[config.mk]
export PLATFORM = asap7
export DESIGN_NAME = mips_run_ctrl
export DESIGN_NICKNAME = d
export VERILOG_FILES = /design/src/rtl/mips_run_ctrl.sv
export SDC_FILE = /design/constraint.sdc
export NUM_CORES = 1
export LEC_CHECK = 0
export BUFFER_PORTS_ARGS = -buffer_cell BUFx2_ASAP7_75t_R
export CORE_ASPECT_RATIO = 0.7
export CORE_MARGIN = 1
export CORE_UTILIZATION = 45
export CORNER = BC
export CTS_CLUSTER_DIAMETER = 50
export DETAILED_ROUTE_END_ITERATION = 6
export GPL_TIMING_DRIVEN = 0
export MAX_ROUTING_LAYER = M5
export PLACE_DENSITY = 0.76
export SYNTH_ARGS = -nofsm -noshare
export SYNTH_HDL_FRONTEND = slang
export SYNTH_SLANG_ARGS = --single-unit
[constraint.sdc]
# times in ps, capacitances in fF
create_clock -name clk -period 840 [get_ports clk]
set_input_delay 168 -clock clk [delete_from_list [all_inputs] [get_ports clk]]
set_output_delay 168 -clock clk [all_outputs]
set_load 5 [all_outputs]
[src/rtl/mips_run_ctrl.sv]
// mips_run_ctrl: run/debug sequencer for the MIPS single-cycle core.
// Owns core reset and clock-enable; handles run/halt/step commands,
// PC breakpoint and halt-instruction stops, and counts enabled cycles.
//
// Ports:
//   clk, reset                 system clock, synchronous active-high reset
//   cmd_valid/cmd_op/cmd_ready command handshake (RUN/HALT/STEP/RESET_CORE)
//   bp_en, bp_addr             PC breakpoint
//   pc, instr                  current core PC and instruction
//   core_reset, core_en        core reset (registered), clock-enable (comb)
//   state, halted, halt_cause  sequencer status (registered)
//   cycle_count                saturating count of core_en cycles
module mips_run_ctrl #(
    parameter int          RESET_CYCLES = 2,
    parameter bit          AUTO_RUN     = 1'b1,
    parameter logic [31:0] HALT_INSTR   = 32'h0000000C,
    parameter int          CNT_W        = 32
) (
    input  logic             clk,
    input  logic             reset,
    input  logic             cmd_valid,
    input  logic [1:0]       cmd_op,
    output logic             cmd_ready,
    input  logic             bp_en,
    input  logic [31:0]      bp_addr,
    input  logic [31:0]      pc,
    input  logic [31:0]      instr,
    output logic             core_reset,
    output logic             core_en,
    output logic [1:0]       state,
    output logic             halted,
    output logic [1:0]       halt_cause,
    output logic [CNT_W-1:0] cycle_count
);

    typedef enum logic [1:0] {
        S_RST  = 2'b00,
        S_HALT = 2'b01,
        S_RUN  = 2'b10,
        S_STEP = 2'b11
    } state_t;

    localparam int RW = (RESET_CYCLES > 1) ? $clog2(RESET_CYCLES + 1) : 1;
    localparam logic [RW-1:0] RLOAD = RW'(RESET_CYCLES);

    localparam logic [1:0] CAUSE_CMD = 2'b00;
    localparam logic [1:0] CAUSE_BP  = 2'b01;
    localparam logic [1:0] CAUSE_HI  = 2'b10;

    state_t        st_q, st_d;
    logic [RW-1:0] rcnt_q, rcnt_d;
    logic          skip_q, skip_d;
    logic [1:0]    cause_d;
    logic          en_c;
    logic          cnt_clr;

    logic cmd_acc;
    logic op_run, op_halt, op_step, op_rstc;
    logic bp_hit, hi_hit, stop;

    assign cmd_ready = (st_q != S_RST);
    assign cmd_acc   = cmd_valid & cmd_ready;
    assign op_run    = cmd_acc & (cmd_op == 2'b00);
    assign op_halt   = cmd_acc & (cmd_op == 2'b01);
    assign op_step   = cmd_acc & (cmd_op == 2'b10);
    assign op_rstc   = cmd_acc & (cmd_op == 2'b11);

    assign bp_hit = bp_en & (pc == bp_addr);
    assign hi_hit = (instr == HALT_INSTR);
    // skip lets a resumed core execute the instruction it stopped on
    assign stop   = ~skip_q & (bp_hit | hi_hit);

    always_comb begin
        st_d    = st_q;
        rcnt_d  = rcnt_q;
        skip_d  = skip_q;
        cause_d = halt_cause;
        en_c    = 1'b0;
        cnt_clr = 1'b0;
        unique case (st_q)
            S_RST: begin
                if (rcnt_q <= RW'(1)) begin
                    st_d = AUTO_RUN ? S_RUN : S_HALT;
                end else begin
                    rcnt_d = rcnt_q - RW'(1);
                end
            end
            S_HALT: begin
                if (op_run) begin
                    st_d   = S_RUN;
                    skip_d = 1'b1;
                end else if (op_step) begin
                    st_d = S_STEP;
                end
            end
            S_RUN: begin
                skip_d = 1'b0;
                en_c   = ~stop & ~op_halt;
                // a stop outranks a coincident HALT command for the cause
                if (stop) begin
                    st_d    = S_HALT;
                    cause_d = bp_hit ? CAUSE_BP : CAUSE_HI;
                end else if (op_halt) begin
                    st_d    = S_HALT;
                    cause_d = CAUSE_CMD;
                end
            end
            S_STEP: begin
                en_c    = 1'b1;
                st_d    = S_HALT;
                cause_d = CAUSE_CMD;
            end
            default: begin
                st_d = S_RST;
            end
        endcase
        if (op_rstc) begin
            st_d    = S_RST;
            rcnt_d  = RLOAD;
            skip_d  = 1'b0;
            cause_d = CAUSE_CMD;
            cnt_clr = 1'b1;
        end
    end

    // reset in the same cycle suppresses any enable pulse
    assign core_en = en_c & ~reset;
    assign state   = st_q;

    always_ff @(posedge clk) begin
        if (reset) begin
            st_q        <= S_RST;
            rcnt_q      <= RLOAD;
            skip_q      <= 1'b0;
            core_reset  <= 1'b1;
            halted      <= 1'b0;
            halt_cause  <= CAUSE_CMD;
            cycle_count <= '0;
        end else begin
            st_q       <= st_d;
            rcnt_q     <= rcnt_d;
            skip_q     <= skip_d;
            core_reset <= (st_d == S_RST);
            halted     <= (st_d == S_HALT);
            halt_cause <= cause_d;
            if (cnt_clr) begin
                cycle_count <= '0;
            end else if (core_en && !(&cycle_count)) begin
                cycle_count <= cycle_count + 1'b1;
            end
        end
    end

endmodule

# ---- Yosys cells after proc, flatten, opt, wreduce, memory -nomap -nowiden
# Cells that the tools add are included.
dict set report classes {
  n_addsub 2
  magnitude_cmp 1
  n_eq_ne 11
  n_mux 15
  bitwise 15
  n_reduce_logical 14
}
# operator count
set op_table {}
lappend op_table {{32-bit by 1-bit adder with 32-bit output, second input constant} 1}
lappend op_table {{32-bit equality test} 1}
lappend op_table {{32-bit by 4-bit equality test with 1-bit output, second input constant} 1}
lappend op_table {{32-bit AND reduction} 1}
lappend op_table {{2-bit 2-to-1 mux} 9}
lappend op_table {{1-bit AND} 9}
lappend op_table {{2-bit equality test, second input constant} 4}
lappend op_table {{2-bit one-hot mux with 4 select lines} 1}
lappend op_table {{2-bit by 1-bit equality test with 1-bit output, second input constant} 3}
lappend op_table {{2-bit logical NOT} 3}
lappend op_table {{2-bit AND reduction} 3}
lappend op_table {{2-bit nonzero test} 3}
lappend op_table {{1-bit inverter} 5}
lappend op_table {{1-bit one-hot mux with 2 select lines} 2}
lappend op_table {{2-bit one-hot mux with 2 select lines} 1}
lappend op_table {{2-bit OR reduction} 2}
lappend op_table {{3-bit != test, second input constant} 1}
lappend op_table {{2-bit by 1-bit less-or-equal comparator with 1-bit output, second input constant} 1}
lappend op_table {{1-bit 2-to-1 mux} 2}
lappend op_table {{2-bit != test, second input constant} 1}
lappend op_table {{2-bit by 1-bit subtractor with 2-bit output, second input constant} 1}
lappend op_table {{1-bit logical AND} 1}
lappend op_table {{1-bit logical NOT} 1}
lappend op_table {{1-bit bitwise OR} 1}
dict set report totals {
  regBits 41
  inputBits 102
  elab_cells 65
}

# ---- Longest topological paths before layout
dict set report depth {
  word_depth 9
  depth_mapped 9
}

# ---- Worst setup path before layout
# OpenSTA, ideal clock, no wires.
dict set report synth_path {
  kind {in2out}
  from {input port instr[5]}
  to {output port core_en}
  arrival_ps 352.6
  required_ps 672.0
  slack_ps 319.4
  path_stages 8
  path_buffers 1
  path_cell_list {OR4x1 > OR5x1 > OR5x1 > NOR2x1 > AOI21x1 > AO21x1 > BUFx3 > AND2x2}
}
dict set report synth_via {
  elab_chain_cells 7
}
# item line_no
set synth_rtl {}
lappend synth_rtl {{start: declaration} 27} ;# input logic [31:0] instr,
lappend synth_rtl {{32-bit by 4-bit equality test with 1-bit output} 69} ;# assign hi_hit = (instr == HALT_INSTR);
lappend synth_rtl {{1-bit bitwise OR} 71} ;# assign stop = ~skip_q & (bp_hit | hi_hit);
lappend synth_rtl {{1-bit AND} 71}
lappend synth_rtl {{1-bit inverter} 98} ;# en_c = ~stop & ~op_halt;
lappend synth_rtl {{1-bit AND} 98}
lappend synth_rtl {{1-bit one-hot mux with 2 select lines} 80} ;# unique case (st_q)
lappend synth_rtl {{1-bit AND} 127} ;# assign core_en = en_c & ~reset;
lappend synth_rtl {{end: declaration} 29} ;# output logic core_en,
# Every way passes these cells.

# ---- Worst setup path in the final report
# Ends and elaborated chain as after synthesis.

==> metrics <==
fin crit share=66.8%; antenna cells=0; Worst-Margin Slew=~46 ps; gpl congestion=roughly 0.63; number of gates resized after cts=0; Data arrival, critical path=about 390 ps; die width=between 10 and 15 um; endpoints failing setup=0; critical path type=input pin to output port; post-synthesis sequential area ratio=between 20% and 30%; final WL=about 1100 um; CTS tree=built; FMAX=about 1800 MHz; Post-synth top cells=INVx1, DFFHQNx1, AO21x1; vias=between 3000 and 4000; top cells by area, synth=DFFHQNx1, XNOR2x2, INVx1, AO21x1, AND3x1; Core Footprint=88.8 sq um; Via density=slightly below 7; Min-Delay Path Class=register to register; Die Area=134 sq um; hold_buf cts=0; Detailed Routing Iterations Pass 1=3; post-synthesis instance area=just over 40 sq um; post-route ant nets=0; Worst Path Required=about 670 ps; IO Count=142; Post-Synthesis Net Count=around 450; Hold WS=between 40 and 50 ps; Startpoint Class=input pin; final net count=slightly below 600; relative slew slack=a little under nine tenths; # Max-Cap Violations=0; area grow syn2layout=31.3%; total gr overflow=0; wire per inst=roughly 1.9 um; share of power burned in combinational logic=between 20% and 30%; clk sink count=a little over 40; PwrDens=approximately 3100 mW/mm^2; DRC=0; Initial DRC Count=70; CP Cell Sequence=BUFx2 -> OR4x1 -> OR5x1 -> OR5x1 -> NOR2x1 -> AOI21x1 -> AO21x1 -> BUFx3 -> AND2x2 -> BUFx2; Switching Share=around 28%; Cells after Synth=approximately 350; Root Buffer=BUFx4; Avg Cell Area, Syn=0.118 sq um; share of flip-flops with an asynchronous set or reset=0%; final hold viol count=0; htree depth=2; cell taking the most area after synthesis=DFFHQNx1; number of library cell types mapped by synthesis=34; largest net degree at the start of global routing=13; clock buffer depth=2; CTS Buf Count=5; Primary FF master, synth=DFFHQNx1; number of global-route vias before repair=3774; critical path peak fanout=10; RSZ-0062 raised after global routing=no; worst vdd ir=between 0.0009 and 0.001 V; # rows=29; Total Neg Setup Slack=0 ps; Die Ht=9.97 um; crit-path max cell delay=33 ps; Post-CTS Setup Repair Bufs=0; status=completed; share of cells above drive strength 1=between 40% and 50%; clock power share=between 20% and 30%; Initial Util=between 40% and 50%; first-pass GRT wire length=about 1700 um; #FFs+latches synth=41; slowest stage cell, crit path=OR5x1; GRT Total Usage=12.7%; area share of the largest cell type after synthesis=between 20 and 30%; leakage power=approximately 34 nW; Synth Warn #=1; CP Capture Type=output port; fin crit period=about 560 ps; fin. max-slew vios=0; register share of total power=~46%; most frequent cell after synthesis=INVx1; Final HPWL DP=893 um; Port-buffer cells=approximately 140; Reg clk slew, reported paths=between 15 and 20 ps; Int Pwr=0.000121 W; Clock Latency Late Sink=roughly 42 ps; Psw=between 0.00004 and 0.00005 W; Layout Skew=around 2.9 ps
## final timing paths
path / depth (start not counted) / endpoint / startpoint / slack [ps]
worst max-delay path: 10 / core_en / instr[5] / 279
worst min-delay path: 1 / cycle_count[19]$_SDFFE_PP0P_ / cycle_count[19]$_SDFFE_PP0P_ / 44
worst max register to register: 8 / cycle_count[20]$_SDFFE_PP0P_ / cycle_count[2]$_SDFFE_PP0P_ / 570
worst min register to register: 1 / cycle_count[19]$_SDFFE_PP0P_ / cycle_count[19]$_SDFFE_PP0P_ / 44
## kinds of logic after synthesis
family / after synthesis / share of synthesized area, %
AO/OA/AOI/OAI: 79 / 22.1
AND/OR/NAND/NOR: 129 / 31.5
XOR/XNOR: 19 / 7.46
flip-flops: 41 / 29.3
buffers and inverters: 79 / 9.67
## routing by layer
metal | wire length (um) | GRT usage [%] | vias up
M1 | - | - | 1519
M2 | 407 | 21.7 | 1928
M3 | 439 | 17.2 | 308
M4 | 138 | 4.90 | 84
M5 | 72 | 4.45 | 0
M6 | 0 | - | 0
M7 | 0 | - | -
## flip-flops by register name, indices dropped and copies added (netlist names)
signal,count
halt_cause,2
cycle_count,32
rcnt_q,2
state,2
core_reset,1
halted,1
skip_q,1
## cell usage in the layout, fill, tap and decap left out, types with 3 or more instances in the layout
cell type and n:
AOI21x1 11, BUFx3 3, OAI21x1 3, BUFx2 151
DFFHQNx1 41, AND4x1 9, OR4x1 18, INVx1 65
OR3x2 3, OR4x2 5, NOR2x1 15, AOI22x1 7
AND2x2 8, NOR3x1 4, BUFx4 5, AOI211x1 3
NAND2x1 13, OR2x2 3, OA211x2 10, OR5x1 11
AND3x1 24, OA21x2 14, AND5x1 4, AO21x1 25
XNOR2x2 19, OR3x1 6
## final cells by class
type                    count  area, sq um
fillers                   484         35.1
multi-input cells         227         25.0
flip-flops and latches     41         12.0
repair buffers            141         10.3
inverters                  65         2.84
well taps                  58         1.69
plain buffers              14         1.11
clock buffers               6        0.744
clock inverters             1       0.0729
## worst max-delay path: cells and delay by family
family	cells	cell delay [ps]
compound gates	2	42
buf+inv	3	57
simple gates	5	123
## stage by stage
step	power, W	instances	util [%]	area [sq um]	setup slack, ps
floorplan	0.000108	347	-	40.9	319
global placement	0.000124	546	59.5	52.8	279
detailed placement	0.000124	546	59.5	52.8	280
CTS	0.000169	553	60.4	53.7	280
global route	0.000173	553	60.4	53.7	272
finish	0.000169	553	60.4	53.7	279
## power groups by stage
stage / Combinational, W / Sequential, W / Clock, W
3_3_place_gp: 0.0000442 / 0.0000797 / 0
2_1_floorplan: 0.0000279 / 0.0000796 / 0
3_5_place_dp: 0.0000445 / 0.0000797 / 0
5_1_grt: 0.0000464 / 0.0000770 / 0.0000496
4_1_cts: 0.0000446 / 0.0000770 / 0.0000478
6_report: 0.0000446 / 0.0000770 / 0.0000474
No activity file was read; power rests on OpenSTA's default activity.
